## src/rtl/sha_2_pkg.sv

```systemverilog
// sha_const: SHA-2 round constants, initial values, state encoding and
// width-generic round functions shared by the sha_2 engine.
package sha_const;

    typedef enum logic [1:0] {
        IDLE,
        ROUND,
        FINAL
    } state_e;

    localparam logic [31:0] K256 [64] = '{
        32'h428a2f98, 32'h71374491, 32'hb5c0fbcf, 32'he9b5dba5,
        32'h3956c25b, 32'h59f111f1, 32'h923f82a4, 32'hab1c5ed5,
        32'hd807aa98, 32'h12835b01, 32'h243185be, 32'h550c7dc3,
        32'h72be5d74, 32'h80deb1fe, 32'h9bdc06a7, 32'hc19bf174,
        32'he49b69c1, 32'hefbe4786, 32'h0fc19dc6, 32'h240ca1cc,
        32'h2de92c6f, 32'h4a7484aa, 32'h5cb0a9dc, 32'h76f988da,
        32'h983e5152, 32'ha831c66d, 32'hb00327c8, 32'hbf597fc7,
        32'hc6e00bf3, 32'hd5a79147, 32'h06ca6351, 32'h14292967,
        32'h27b70a85, 32'h2e1b2138, 32'h4d2c6dfc, 32'h53380d13,
        32'h650a7354, 32'h766a0abb, 32'h81c2c92e, 32'h92722c85,
        32'ha2bfe8a1, 32'ha81a664b, 32'hc24b8b70, 32'hc76c51a3,
        32'hd192e819, 32'hd6990624, 32'hf40e3585, 32'h106aa070,
        32'h19a4c116, 32'h1e376c08, 32'h2748774c, 32'h34b0bcb5,
        32'h391c0cb3, 32'h4ed8aa4a, 32'h5b9cca4f, 32'h682e6ff3,
        32'h748f82ee, 32'h78a5636f, 32'h84c87814, 32'h8cc70208,
        32'h90befffa, 32'ha4506ceb, 32'hbef9a3f7, 32'hc67178f2
    };

    localparam logic [63:0] K512 [80] = '{
        64'h428a2f98d728ae22, 64'h7137449123ef65cd,
        64'hb5c0fbcfec4d3b2f, 64'he9b5dba58189dbbc,
        64'h3956c25bf348b538, 64'h59f111f1b605d019,
        64'h923f82a4af194f9b, 64'hab1c5ed5da6d8118,
        64'hd807aa98a3030242, 64'h12835b0145706fbe,
        64'h243185be4ee4b28c, 64'h550c7dc3d5ffb4e2,
        64'h72be5d74f27b896f, 64'h80deb1fe3b1696b1,
        64'h9bdc06a725c71235, 64'hc19bf174cf692694,
        64'he49b69c19ef14ad2, 64'hefbe4786384f25e3,
        64'h0fc19dc68b8cd5b5, 64'h240ca1cc77ac9c65,
        64'h2de92c6f592b0275, 64'h4a7484aa6ea6e483,
        64'h5cb0a9dcbd41fbd4, 64'h76f988da831153b5,
        64'h983e5152ee66dfab, 64'ha831c66d2db43210,
        64'hb00327c898fb213f, 64'hbf597fc7beef0ee4,
        64'hc6e00bf33da88fc2, 64'hd5a79147930aa725,
        64'h06ca6351e003826f, 64'h142929670a0e6e70,
        64'h27b70a8546d22ffc, 64'h2e1b21385c26c926,
        64'h4d2c6dfc5ac42aed, 64'h53380d139d95b3df,
        64'h650a73548baf63de, 64'h766a0abb3c77b2a8,
        64'h81c2c92e47edaee6, 64'h92722c851482353b,
        64'ha2bfe8a14cf10364, 64'ha81a664bbc423001,
        64'hc24b8b70d0f89791, 64'hc76c51a30654be30,
        64'hd192e819d6ef5218, 64'hd69906245565a910,
        64'hf40e35855771202a, 64'h106aa07032bbd1b8,
        64'h19a4c116b8d2d0c8, 64'h1e376c085141ab53,
        64'h2748774cdf8eeb99, 64'h34b0bcb5e19b48a8,
        64'h391c0cb3c5c95a63, 64'h4ed8aa4ae3418acb,
        64'h5b9cca4f7763e373, 64'h682e6ff3d6b2b8a3,
        64'h748f82ee5defb2fc, 64'h78a5636f43172f60,
        64'h84c87814a1f0ab72, 64'h8cc702081a6439ec,
        64'h90befffa23631e28, 64'ha4506cebde82bde9,
        64'hbef9a3f7b2c67915, 64'hc67178f2e372532b,
        64'hca273eceea26619c, 64'hd186b8c721c0c207,
        64'heada7dd6cde0eb1e, 64'hf57d4f7fee6ed178,
        64'h06f067aa72176fba, 64'h0a637dc5a2c898a6,
        64'h113f9804bef90dae, 64'h1b710b35131c471b,
        64'h28db77f523047d84, 64'h32caab7b40c72493,
        64'h3c9ebe0a15c9bebc, 64'h431d67c49c100d4c,
        64'h4cc5d4becb3e42b6, 64'h597f299cfc657e2a,
        64'h5fcb6fab3ad6faec, 64'h6c44198c4a475817
    };

    localparam logic [255:0] IV224 = {
        32'hc1059ed8, 32'h367cd507, 32'h3070dd17, 32'hf70e5939,
        32'hffc00b31, 32'h68581511, 32'h64f98fa7, 32'hbefa4fa4
    };

    localparam logic [255:0] IV256 = {
        32'h6a09e667, 32'hbb67ae85, 32'h3c6ef372, 32'ha54ff53a,
        32'h510e527f, 32'h9b05688c, 32'h1f83d9ab, 32'h5be0cd19
    };

    localparam logic [511:0] IV384 = {
        64'hcbbb9d5dc1059ed8, 64'h629a292a367cd507,
        64'h9159015a3070dd17, 64'h152fecd8f70e5939,
        64'h67332667ffc00b31, 64'h8eb44a8768581511,
        64'hdb0c2e0d64f98fa7, 64'h47b5481dbefa4fa4
    };

    localparam logic [511:0] IV512 = {
        64'h6a09e667f3bcc908, 64'hbb67ae8584caa73b,
        64'h3c6ef372fe94f82b, 64'ha54ff53a5f1d36f1,
        64'h510e527fade682d1, 64'h9b05688c2b3e6c1f,
        64'h1f83d9abfb41bd6b, 64'h5be0cd19137e2179
    };

    // Words travel zero-extended to 64 bits; callers truncate to WIDTH.
    function automatic logic [63:0] rotr(
        input logic [63:0] x,
        input int unsigned n,
        input int unsigned w
    );
        logic [63:0] r;
        case (w)
            32: r = {32'h0, (x[31:0] >> n) | (x[31:0] << (32 - n))};
            default: r = (x >> n) | (x << (64 - n));
        endcase
        return r;
    endfunction

    function automatic logic [63:0] ch(
        input logic [63:0] x,
        input logic [63:0] y,
        input logic [63:0] z
    );
        return (x & y) ^ (~x & z);
    endfunction

    function automatic logic [63:0] maj(
        input logic [63:0] x,
        input logic [63:0] y,
        input logic [63:0] z
    );
        return (x & y) ^ (x & z) ^ (y & z);
    endfunction

    function automatic logic [63:0] bsig0(
        input logic [63:0] x,
        input int unsigned w
    );
        logic [63:0] r;
        case (w)
            32: r = rotr(x, 2, w) ^ rotr(x, 13, w) ^ rotr(x, 22, w);
            default: r = rotr(x, 28, w) ^ rotr(x, 34, w) ^ rotr(x, 39, w);
        endcase
        return r;
    endfunction

    function automatic logic [63:0] bsig1(
        input logic [63:0] x,
        input int unsigned w
    );
        logic [63:0] r;
        case (w)
            32: r = rotr(x, 6, w) ^ rotr(x, 11, w) ^ rotr(x, 25, w);
            default: r = rotr(x, 14, w) ^ rotr(x, 18, w) ^ rotr(x, 41, w);
        endcase
        return r;
    endfunction

    function automatic logic [63:0] ssig0(
        input logic [63:0] x,
        input int unsigned w
    );
        logic [63:0] r;
        case (w)
            32: r = rotr(x, 7, w) ^ rotr(x, 18, w) ^ (x >> 3);
            default: r = rotr(x, 1, w) ^ rotr(x, 8, w) ^ (x >> 7);
        endcase
        return r;
    endfunction

    function automatic logic [63:0] ssig1(
        input logic [63:0] x,
        input int unsigned w
    );
        logic [63:0] r;
        case (w)
            32: r = rotr(x, 17, w) ^ rotr(x, 19, w) ^ (x >> 10);
            default: r = rotr(x, 19, w) ^ rotr(x, 61, w) ^ (x >> 6);
        endcase
        return r;
    endfunction

    function automatic logic [63:0] k_const(
        input logic [6:0] t,
        input int unsigned w
    );
        logic [63:0] r;
        case (w)
            32: r = {32'h0, K256[t[5:0]]};
            default: r = K512[t];
        endcase
        return r;
    endfunction

    function automatic logic [511:0] iv_const(
        input int unsigned w,
        input logic mode
    );
        logic [511:0] r;
        case (w)
            32: r = mode ? {256'h0, IV224} : {256'h0, IV256};
            default: r = mode ? IV384 : IV512;
        endcase
        return r;
    endfunction

endpackage

```

## src/rtl/sha_2_if.sv

```systemverilog
// Request/response bundle between the padding front end and the sha_2
// engine: one block per Enable, digest plus one-cycle Ready on completion.
interface sha_2_if #(
    parameter int WIDTH = 32
);
    logic [16*WIDTH-1:0] Data;
    logic [63:0]         Index;
    logic                Mode;
    logic                Enable;
    logic                Busy;
    logic [8*WIDTH-1:0]  Hash;
    logic                Ready;

    modport master (
        output Data, Index, Mode, Enable,
        input  Busy, Hash, Ready
    );

    modport slave (
        input  Data, Index, Mode, Enable,
        output Busy, Hash, Ready
    );
endinterface

```

## src/rtl/sha_2_schedule.sv

```systemverilog
// Message schedule: 16-word sliding window, W[0] feeds the current round
// and the expanded word enters at W[15] on every shift.
module sha_2_schedule
    import sha_const::*;
#(
    parameter int WIDTH = 32
) (
    input  logic                clk,
    input  logic                rst,
    input  logic                load,
    input  logic                shift,
    input  logic [16*WIDTH-1:0] Data,
    output logic [WIDTH-1:0]    W0
);

    logic [WIDTH-1:0] w_q [16];
    logic [WIDTH-1:0] w_new;

    assign w_new = WIDTH'(ssig1(64'(w_q[14]), WIDTH))
                 + w_q[9]
                 + WIDTH'(ssig0(64'(w_q[1]), WIDTH))
                 + w_q[0];

    assign W0 = w_q[0];

    always_ff @(posedge clk or negedge rst) begin
        if (!rst) begin
            for (int i = 0; i < 16; i++) begin
                w_q[i] <= '0;
            end
        end else if (load) begin
            for (int i = 0; i < 16; i++) begin
                w_q[i] <= Data[i*WIDTH +: WIDTH];
            end
        end else if (shift) begin
            for (int i = 0; i < 15; i++) begin
                w_q[i] <= w_q[i+1];
            end
            w_q[15] <= w_new;
        end
    end

endmodule

```

## src/rtl/sha_2.sv

```systemverilog
// SHA-2 compression engine, one round per clock; keeps the chaining
// value between blocks so multi-block messages need only Index.
module sha_2
    import sha_const::*;
#(
    parameter int WIDTH = 32
) (
    input logic     clk,
    input logic     rst,
    sha_2_if.slave  bus
);

    localparam int ROUNDS = (WIDTH == 32) ? 64 : 80;
    localparam int HW     = 8 * WIDTH;

    state_e state_q;
    state_e state_d;

    logic [6:0]       cnt_q;
    logic [HW-1:0]    hv_q;
    logic [HW-1:0]    wk_q;
    logic [HW-1:0]    hash_q;
    logic             ready_q;

    logic [HW-1:0]    start_h;
    logic [HW-1:0]    sum_h;
    logic [HW-1:0]    wk_d;
    logic [WIDTH-1:0] a, b, c, d, e, f, g, h;
    logic [WIDTH-1:0] w0, kt, t1, t2;
    logic             start;
    logic             shift;
    logic             last;

    assign {a, b, c, d, e, f, g, h} = wk_q;

    assign start = (state_q == IDLE) && bus.Enable;
    assign shift = (state_q == ROUND);
    assign last  = (cnt_q == 7'(ROUNDS - 1));

    sha_2_schedule #(
        .WIDTH(WIDTH)
    ) u_sched (
        .clk   (clk),
        .rst   (rst),
        .load  (start),
        .shift (shift),
        .Data  (bus.Data),
        .W0    (w0)
    );

    // The IV replaces the chaining value only on the first block.
    assign start_h = (bus.Index == 64'd1)
                   ? HW'(iv_const(WIDTH, bus.Mode))
                   : hv_q;

    assign kt = WIDTH'(k_const(cnt_q, WIDTH));

    assign t1 = h
              + WIDTH'(bsig1(64'(e), WIDTH))
              + WIDTH'(ch(64'(e), 64'(f), 64'(g)))
              + kt
              + w0;

    assign t2 = WIDTH'(bsig0(64'(a), WIDTH))
              + WIDTH'(maj(64'(a), 64'(b), 64'(c)));

    assign wk_d = {t1 + t2, a, b, c, d + t1, e, f, g};

    always_comb begin
        sum_h = '0;
        for (int k = 0; k < 8; k++) begin
            sum_h[k*WIDTH +: WIDTH] = hv_q[k*WIDTH +: WIDTH]
                                    + wk_q[k*WIDTH +: WIDTH];
        end
    end

    always_comb begin
        state_d = state_q;
        unique case (state_q)
            IDLE:    if (bus.Enable) state_d = ROUND;
            ROUND:   if (last) state_d = FINAL;
            FINAL:   state_d = IDLE;
            default: state_d = IDLE;
        endcase
    end

    always_ff @(posedge clk or negedge rst) begin
        if (!rst) begin
            state_q <= IDLE;
        end else begin
            state_q <= state_d;
        end
    end

    always_ff @(posedge clk or negedge rst) begin
        if (!rst) begin
            cnt_q   <= '0;
            hv_q    <= '0;
            wk_q    <= '0;
            hash_q  <= '0;
            ready_q <= 1'b0;
        end else begin
            ready_q <= (state_q == FINAL);
            unique case (state_q)
                IDLE: begin
                    if (start) begin
                        hv_q  <= start_h;
                        wk_q  <= start_h;
                        cnt_q <= '0;
                    end
                end
                ROUND: begin
                    wk_q <= wk_d;
                    if (!last) cnt_q <= cnt_q + 7'd1;
                end
                FINAL: begin
                    hv_q   <= sum_h;
                    hash_q <= sum_h;
                end
                default: ;
            endcase
        end
    end

    assign bus.Busy  = (state_q != IDLE);
    assign bus.Ready = ready_q;
    assign bus.Hash  = hash_q;

endmodule

```

## src/flat_wrapper.sv

```systemverilog
// flat-port wrapper written by rule: the top's interface ports become plain ports
module sha_2_flat import sha_const::*;
#(
    parameter int WIDTH = 32
)
  (clk, rst, bus_Data, bus_Index, bus_Mode, bus_Enable, bus_Busy, bus_Hash, bus_Ready);
  sha_2_if #(.WIDTH(WIDTH)) bus_i ();
  input logic clk;
  input logic rst;
  input wire logic [$bits(bus_i.Data)-1:0] bus_Data;
  input wire logic [$bits(bus_i.Index)-1:0] bus_Index;
  input wire logic [$bits(bus_i.Mode)-1:0] bus_Mode;
  input wire logic [$bits(bus_i.Enable)-1:0] bus_Enable;
  output wire logic [$bits(bus_i.Busy)-1:0] bus_Busy;
  output wire logic [$bits(bus_i.Hash)-1:0] bus_Hash;
  output wire logic [$bits(bus_i.Ready)-1:0] bus_Ready;
  assign bus_i.Data = bus_Data;
  assign bus_i.Index = bus_Index;
  assign bus_i.Mode = bus_Mode;
  assign bus_i.Enable = bus_Enable;
  assign bus_Busy = bus_i.Busy;
  assign bus_Hash = bus_i.Hash;
  assign bus_Ready = bus_i.Ready;
  sha_2 #(.WIDTH(WIDTH)) u_core (.clk(clk), .rst(rst), .bus(bus_i));
endmodule
```

## config.mk

```make
export PLATFORM = ihp-sg13g2
export DESIGN_NAME = sha_2_flat
export DESIGN_NICKNAME = d
export VERILOG_FILES = /design/src/rtl/sha_2_pkg.sv /design/src/rtl/sha_2_if.sv /design/src/rtl/sha_2_schedule.sv /design/src/rtl/sha_2.sv /design/src/flat_wrapper.sv
export SDC_FILE = /design/constraint.sdc
export NUM_CORES = 2
export LEC_CHECK = 0
export BUFFER_PORTS_ARGS = -buffer_cell sg13g2_buf_2
export CORE_ASPECT_RATIO = 1.1
export CORE_MARGIN = 22
export CORE_UTILIZATION = 25
export DETAILED_ROUTE_END_ITERATION = 8
export GPL_ROUTABILITY_DRIVEN = 0
export PLACE_DENSITY = 0.41
export REMOVE_ABC_BUFFERS = 1
export SLEW_MARGIN = 25
export SYNTH_ARGS = -nofsm -noshare
export SYNTH_HDL_FRONTEND = slang
export SYNTH_SLANG_ARGS = --single-unit
```

## constraint.sdc

```tcl
create_clock -name clk -period 8 [get_ports clk]
set_clock_uncertainty 0.1 [all_clocks]
set_input_delay 0.4 -clock clk [delete_from_list [all_inputs] [get_ports clk]]
set_output_delay 0.4 -clock clk [all_outputs]
set_load 0.01 [all_outputs]
```

Word level (Yosys, flattened, before mapping)
Memories as Yosys holds them, arrays and structs flattened.
Cells that the tools add are included.

word-level totals
  register bits = 1290
  memory bits (read-only) = 2048
  input bits = 580
  output and inout port bits = 258
  word-level logic and storage cells = 104
  memories kept = 1

cells by class
  add/sub/neg operators = 19
  order comparisons = 1
  eq/ne operators = 8
  mux-type cells = 15
  bitwise operators = 28
  reductions and logical operators = 10

memories
  name              depth  bits a word  read ports  clocked after memory_dff  wr ports  RTL line          text
  (name not given)  64     32           1           0                         0         sha_2_pkg.sv:181  32: r = {32'h0, K256[t[5:0]]};

operators by type and width
  cell                                                                     number
  512-bit 2-to-1 mux                                                       2
  256-bit case mux with 2 select lines                                     2
  256-bit 2-to-1 mux                                                       3
  32-bit adder                                                             18
  32-bit XOR                                                               9
  32-bit bitwise AND                                                       5
  64-bit by 1-bit equality test with 1-bit output (second input constant)  1
  32-bit 2-to-1 mux                                                        2
  32-bit NOT                                                               1
  10-bit by 32-bit OR with 32-bit output                                   1
  13-bit by 32-bit OR with 32-bit output                                   1
  14-bit by 32-bit OR with 32-bit output                                   1
  15-bit by 32-bit OR with 32-bit output                                   1
  19-bit by 32-bit OR with 32-bit output                                   1
  21-bit by 32-bit OR with 32-bit output                                   1
  25-bit by 32-bit OR with 32-bit output                                   1
  26-bit by 32-bit OR with 32-bit output                                   1
  30-bit by 32-bit OR with 32-bit output                                   1
  7-bit by 32-bit OR with 32-bit output                                    1
  32-bit by 22-bit XOR with 32-bit output                                  1
  32-bit by 29-bit XOR with 32-bit output                                  1
  7-bit 2-to-1 mux                                                         2
  7-bit case mux with 2 select lines                                       1
  2-bit nonzero test                                                       4
  14 further kinds                                                         19

Logic depth before layout (Yosys ltp)
  depth in word-level cells = 9
  depth in mapped cells = 55
  gate-level depth less buffers = 33

Cells and area by module
A second synthesis with hierarchy kept.

unflattened totals
  cells, all modules = 12239
  area, all modules = 167764.4 um^2

by module, submodules not included
  module          instances  cells each  area an instance (um^2)  sequential area each (um^2)
  sha_2           1          8508        112852.2                 38113.3
  sha_2_schedule  1          3731        54912.2                  25082.3

Worst setup path before layout
OpenSTA, ideal clock, no wires.

  path kind = register -> register
  from = reg u_core.cnt_q[3]
  to = reg u_core.wk_q[255]
  library setup time = 0.124 ns
  arrival time = 5.459 ns
  required time = 7.776 ns
  slack = 2.317 ns
  stages on the path, launching flop included = 52
  path buffers = 18
  period minus slack after synthesis = 5.683 ns
  cell sequence = dfrbpq_1 -> buf_8 -> buf_8 -> or2_1 -> buf_2 -> and2_1 -> nor4_1 -> o21ai_1 -> buf_1 -> xnor2_1 -> xor2_1 -> xor2_1 -> buf_8 -> a22oi_1 -> buf_4 -> a21oi_2 -> nand4_1 -> o21ai_1 -> (+16 left out) -> buf_4 -> nand3_1 -> a221oi_1 -> buf_2 -> xnor2_1 -> xor2_1 -> a22oi_1 -> nor4_2 -> o21ai_1 -> buf_8 -> o21ai_1 -> nand3_1 -> a221oi_1 -> buf_2 -> a21o_1 -> buf_8 -> a221oi_1 -> or4_1

on the way
  longest elaborated chain between the ends = 8

RTL lines
  what                                                   RTL line          text
  from (decl)                                            sha_2.sv:19       logic [6:0] cnt_q;
  from (signal assigned)                                 sha_2.sv:114      if (!last) cnt_q <= cnt_q + 7'd1;
  6-bit NOT with 7-bit output (implied by the code)      sha_2_pkg.sv:181
  memory read 64 x 32 bit                                n/a
  32-bit 2-to-1 mux (implied by the code) (2 in series)  sha_2_pkg.sv:181
  32-bit adder                                           sha_2.sv:61       + kt
  32-bit adder                                           sha_2.sv:62       + w0;
  32-bit adder                                           sha_2.sv:67       assign wk_d = {t1 + t2, a, b, c, d + t1, e, f, g};
  256-bit case mux with 2 select lines                   sha_2.sv:104      unique case (state_q)
  to (signal assigned)                                   sha_2.sv:108      wk_q <= start_h;
  to (signal assigned)                                   sha_2.sv:113      wk_q <= wk_d;
  to (decl)                                              sha_2.sv:21       logic [HW-1:0] wk_q;

Every way passes these cells. The select of a mux whose other input is x is not followed.
A chain may end at the register's enable or synchronous reset.

Worst setup path after layout
  from = reg u_core.cnt_q[2]
  to = reg u_core.wk_q[255]

Same word-level chain as after synthesis.

==> summary.md <==
| Metric | Value |
|---|---|
| Result of the run | `completed` |
| Port-buffer cells | `837` |
| Mean post-synth cell area | `13.8 µm²` |
| Area taken by multi-input logic gates | `83,800 µm²` |
| Largest stage delay on the critical path | `0.34 ns` |
| Residual overflow from global routing | `0` |
| Synthesized instance count | `11.9k` |
| Relative slew slack | `49.9%` |
| Latest clock arrival within the worst-skew pair | `0.44 ns` |
| Routed wire length | `539,000 µm` |
| Most common library cell in the layout ignoring fill and taps | `sg13g2_o21ai_1` |
| Max-slew violation count | `0` |
| Fraction of final layout cells sized beyond drive strength 1 | `8.43%` |
| Share of the yosys chip area belonging to registers | `38.6%` |
| Most frequent cells in the layout | `1,698 x sg13g2_o21ai_1, 1,290 x sg13g2_dfrbpq_1, 1,151 x sg13g2_nand2_1` |
| DRC violation count after routing | `0` |
| Number of antenna violations at the first check in global routing | `24` |
| Max-fanout violation count | `0` |
| Via count of the first global-routing pass | `87.2k` |
| Number of sinks handled by clock tree synthesis | `1,290` |
| Reg-to-reg setup timing slack | `0.64 ns` |
| Pin count of the biggest net entering global routing | `9` |
| Setup repair after global routing missed its margin | `no` |
| Maximum Capacitance Violations | `0` |
| Maximum fanout along the worst path | `8` |
| Number of buffers added by the clock tree synthesis step | `199` |
| P&R area growth vs syn | `12.5%` |
| Biggest area contributors in the synthesized netlist | `sg13g2_dfrbpq_1 39%, sg13g2_xnor2_1 9.5%, sg13g2_o21ai_1 9.4%, sg13g2_buf_1 6.2%, sg13g2_nand2_1 5.1%` |
| Die Y | `893 µm` |
| Final setup violation count | `0` |
| Post-DRT Antenna Nets | `0` |
| Post-detailed-route wirelength per cell | `41.7 µm` |
| Time the final worst path needs with I/O delays and setup | `7.36 ns` |
| Yosys synthesis warning count | `1` |
| Setup ws final | `0.640 ns` |
| Nets | `13.5k` |
| TritonCTS clock tree | `built` |
| Top_reg_cell synth | `sg13g2_dfrbpq_1` |
| WL Metal2 | `260,000 µm` |
| Number of hold-slack violations in the final timing report | `0` |
| Core footprint | `653,000 µm²` |
| Count of fill cells added during filler insertion | `44.5k` |
| Buffers plus inverters on the worst setup path | `5` |
| Class of the worst hold path | `register to register` |
| Measured slew at the worst slew-check pin | `1.26 ns` |
| Crit. path cell count | `38` |
| Critical path endpoint category | `register` |
| Flip-flop and latch area | `63,200 µm²` |
| Clock root buffer master | `sg13g2_buf_16` |
| Yosys top cell by area | `sg13g2_dfrbpq_1` |
| Arrival time of data at the critical path endpoint | `7.57 ns` |
| Slowest cell on the critical path | `sg13g2_a221oi_1` |
| Count of pins on the block boundary | `838` |
| Sum Neg Setup Slack | `0 ns` |
| Startpoint of the most critical hold path | `u_core.cnt_q[6]` |
| Number of design-rule violations left by the first detailed-router iteration | `4,808` |
| Die extent in x | `816 µm` |
| Number of library cell types mapped by synthesis | `40` |
| DIE AREA | `728,000 µm²` |
| Number of cell rows | `224` |
| Routed vias/inst | `6.57` |
| Length of routed Metal3 wiring | `261,000 µm` |
| Startpoint of the lowest-slack register-to-register path | `u_core.cnt_q[2]` |
| Largest buffer count on any clock path | `4` |
| Global-route wire length before repair | `747,000 µm` |
| Total via count after detailed routing | `84.9k` |
| CP Class | `register to register` |
| GRT Overall Usage | `9.14%` |
| Terminus of the critical flop-to-flop path | `u_core.wk_q[255]` |
| Well Taps | `0` |
| Period utilisation layout | `92.0%` |
| H-tree depth reported by CTS | `5` |
| Cell class contributing the biggest share of worst-path delay | `compound AO/OA/AOI/OAI gates` |
| Cell area after synthesis | `164,000 µm²` |
| Setup WS pre-CTS | `0.581 ns` |
| Total iterations of the first detailed-routing run | `5` |
| Metal4 routed WL | `15,700 µm` |
| Kind of launch point of the worst setup path | `register` |
| Worst hold stages | `1` |
| Achievable Freq | `136 MHz` |
| Effective utilization at floorplan | `25.1%` |
| Required time at the endpoint of the critical path | `8.21 ns` |
| Clock-pin transition on the worst setup and hold timing paths | `0.03 ns` |
| Post-synthesis sequential element count | `1,290` |
| Number of cells on the worst reg-to-reg path | `38` |
| WHS Endpoint | `u_core.state_q[1]` |
| Detailed placer's ending HPWL | `441,000 µm` |
| Area fraction of the dominant cell type after synthesis | `38.6%` |
final cells by class:
type                       count  area share [%]
antenna                        1         0.00295
clock inverter                 3         0.00886
sequential                  1290            34.3
inverter                     641            1.90
clock buffer                 214            5.26
multi-input combinational   8292            45.5
timing repair buffer        2479            13.1
worst max path at each step:
stage | slack, ns | endpoint | from
final | 0.64 | u_core.wk_q[255] | u_core.cnt_q[2]
after global routing | 0.005 | u_core.wk_q[255] | u_core.cnt_q[2]
after CTS | 0.53 | u_core.wk_q[255] | u_core.cnt_q[2]
after detailed placement | 0.58 | u_core.wk_q[255] | u_core.cnt_q[2]
after global placement | 0.57 | u_core.wk_q[255] | u_core.cnt_q[2]
after floorplan | -45.00 | u_core.wk_q[0] | u_core.state_q[0]
metrics by stage:
stage / utilization [%] / cells / cell area [µm²] / hold slack [ns]
2_1_floorplan: - / 10223 / 150000 / 0.150
3_3_place_gp: 25.5 / 12192 / 166000 / 0.171
3_5_place_dp: 25.5 / 12192 / 166000 / 0.175
4_1_cts: 28.2 / 12913 / 184000 / 0.00306
5_1_grt: 28.2 / 12919 / 184000 / 0.00756
6_report: 28.2 / 12920 / 184000 / 0.175
flip-flops by register name, summed over array words and instances (netlist names):
signal,cells
u_core.hv_q,256
u_core.cnt_q,7
u_core.bus.Ready,1
u_core.state_q,2
u_core.u_sched.W0,32
u_core.u_sched.w_q,480
u_core.bus.Hash,256
u_core.wk_q,256
metal layers:
metal / vias up / GRT usage, % / part of all wire [%]
Metal1: 42732 / - / -
Metal2: 40171 / 20.4 / 48
Metal3: 1873 / 16.2 / 48
Metal4: 100 / 0.190 / 2.9
Metal5: - / 0.0710 / 0.32
synth_stat cells, types with 38 or more instances:
cell type        number
sg13g2_nor2_1       766
sg13g2_nor2b_1       69
sg13g2_nand3b_1      39
sg13g2_nand2b_1     114
sg13g2_buf_1       1399
sg13g2_or2_1        143
sg13g2_buf_4         68
sg13g2_nand3_1      197
sg13g2_buf_8         38
sg13g2_nand2_1     1151
sg13g2_inv_1        638
sg13g2_nor3_1       156
sg13g2_dfrbpq_1    1290
sg13g2_a22oi_1      731
sg13g2_nor4_1        64
sg13g2_nand4_1       54
sg13g2_buf_2        122
sg13g2_and2_1       319
sg13g2_xor2_1       226
sg13g2_a21oi_1      846
sg13g2_a221oi_1     160
sg13g2_xnor2_1     1075
sg13g2_mux2_1        94
sg13g2_a21o_1       260
sg13g2_o21ai_1     1698
cell families (layout without fill, tap and decap cells):
kind of cell / after synthesis / in the layout / synth area share (%)
AO/OA/AOI/OAI: 3702 / 3702 / 22.4
XOR/XNOR: 1301 / 1301 / 11.5
buffers and inverters: 2272 / 3337 / 10.3
flip-flops: 1290 / 1290 / 38.6
multiplexers: 94 / 94 / 1.04
other: 0 / 1 / 0
AND/OR/NAND/NOR: 3195 / 3195 / 16.1
repair_timing:
action	CTS	global route
setup buffers	0	4
gates resized for setup	0	1
hold endpoints to repair	504	2
hold buffers	504	2
endpoints found under the setup margin	0	2
Power is not shown: default switching activity piles up to over one toggle a cycle in this logic, so the estimate is an artifact.
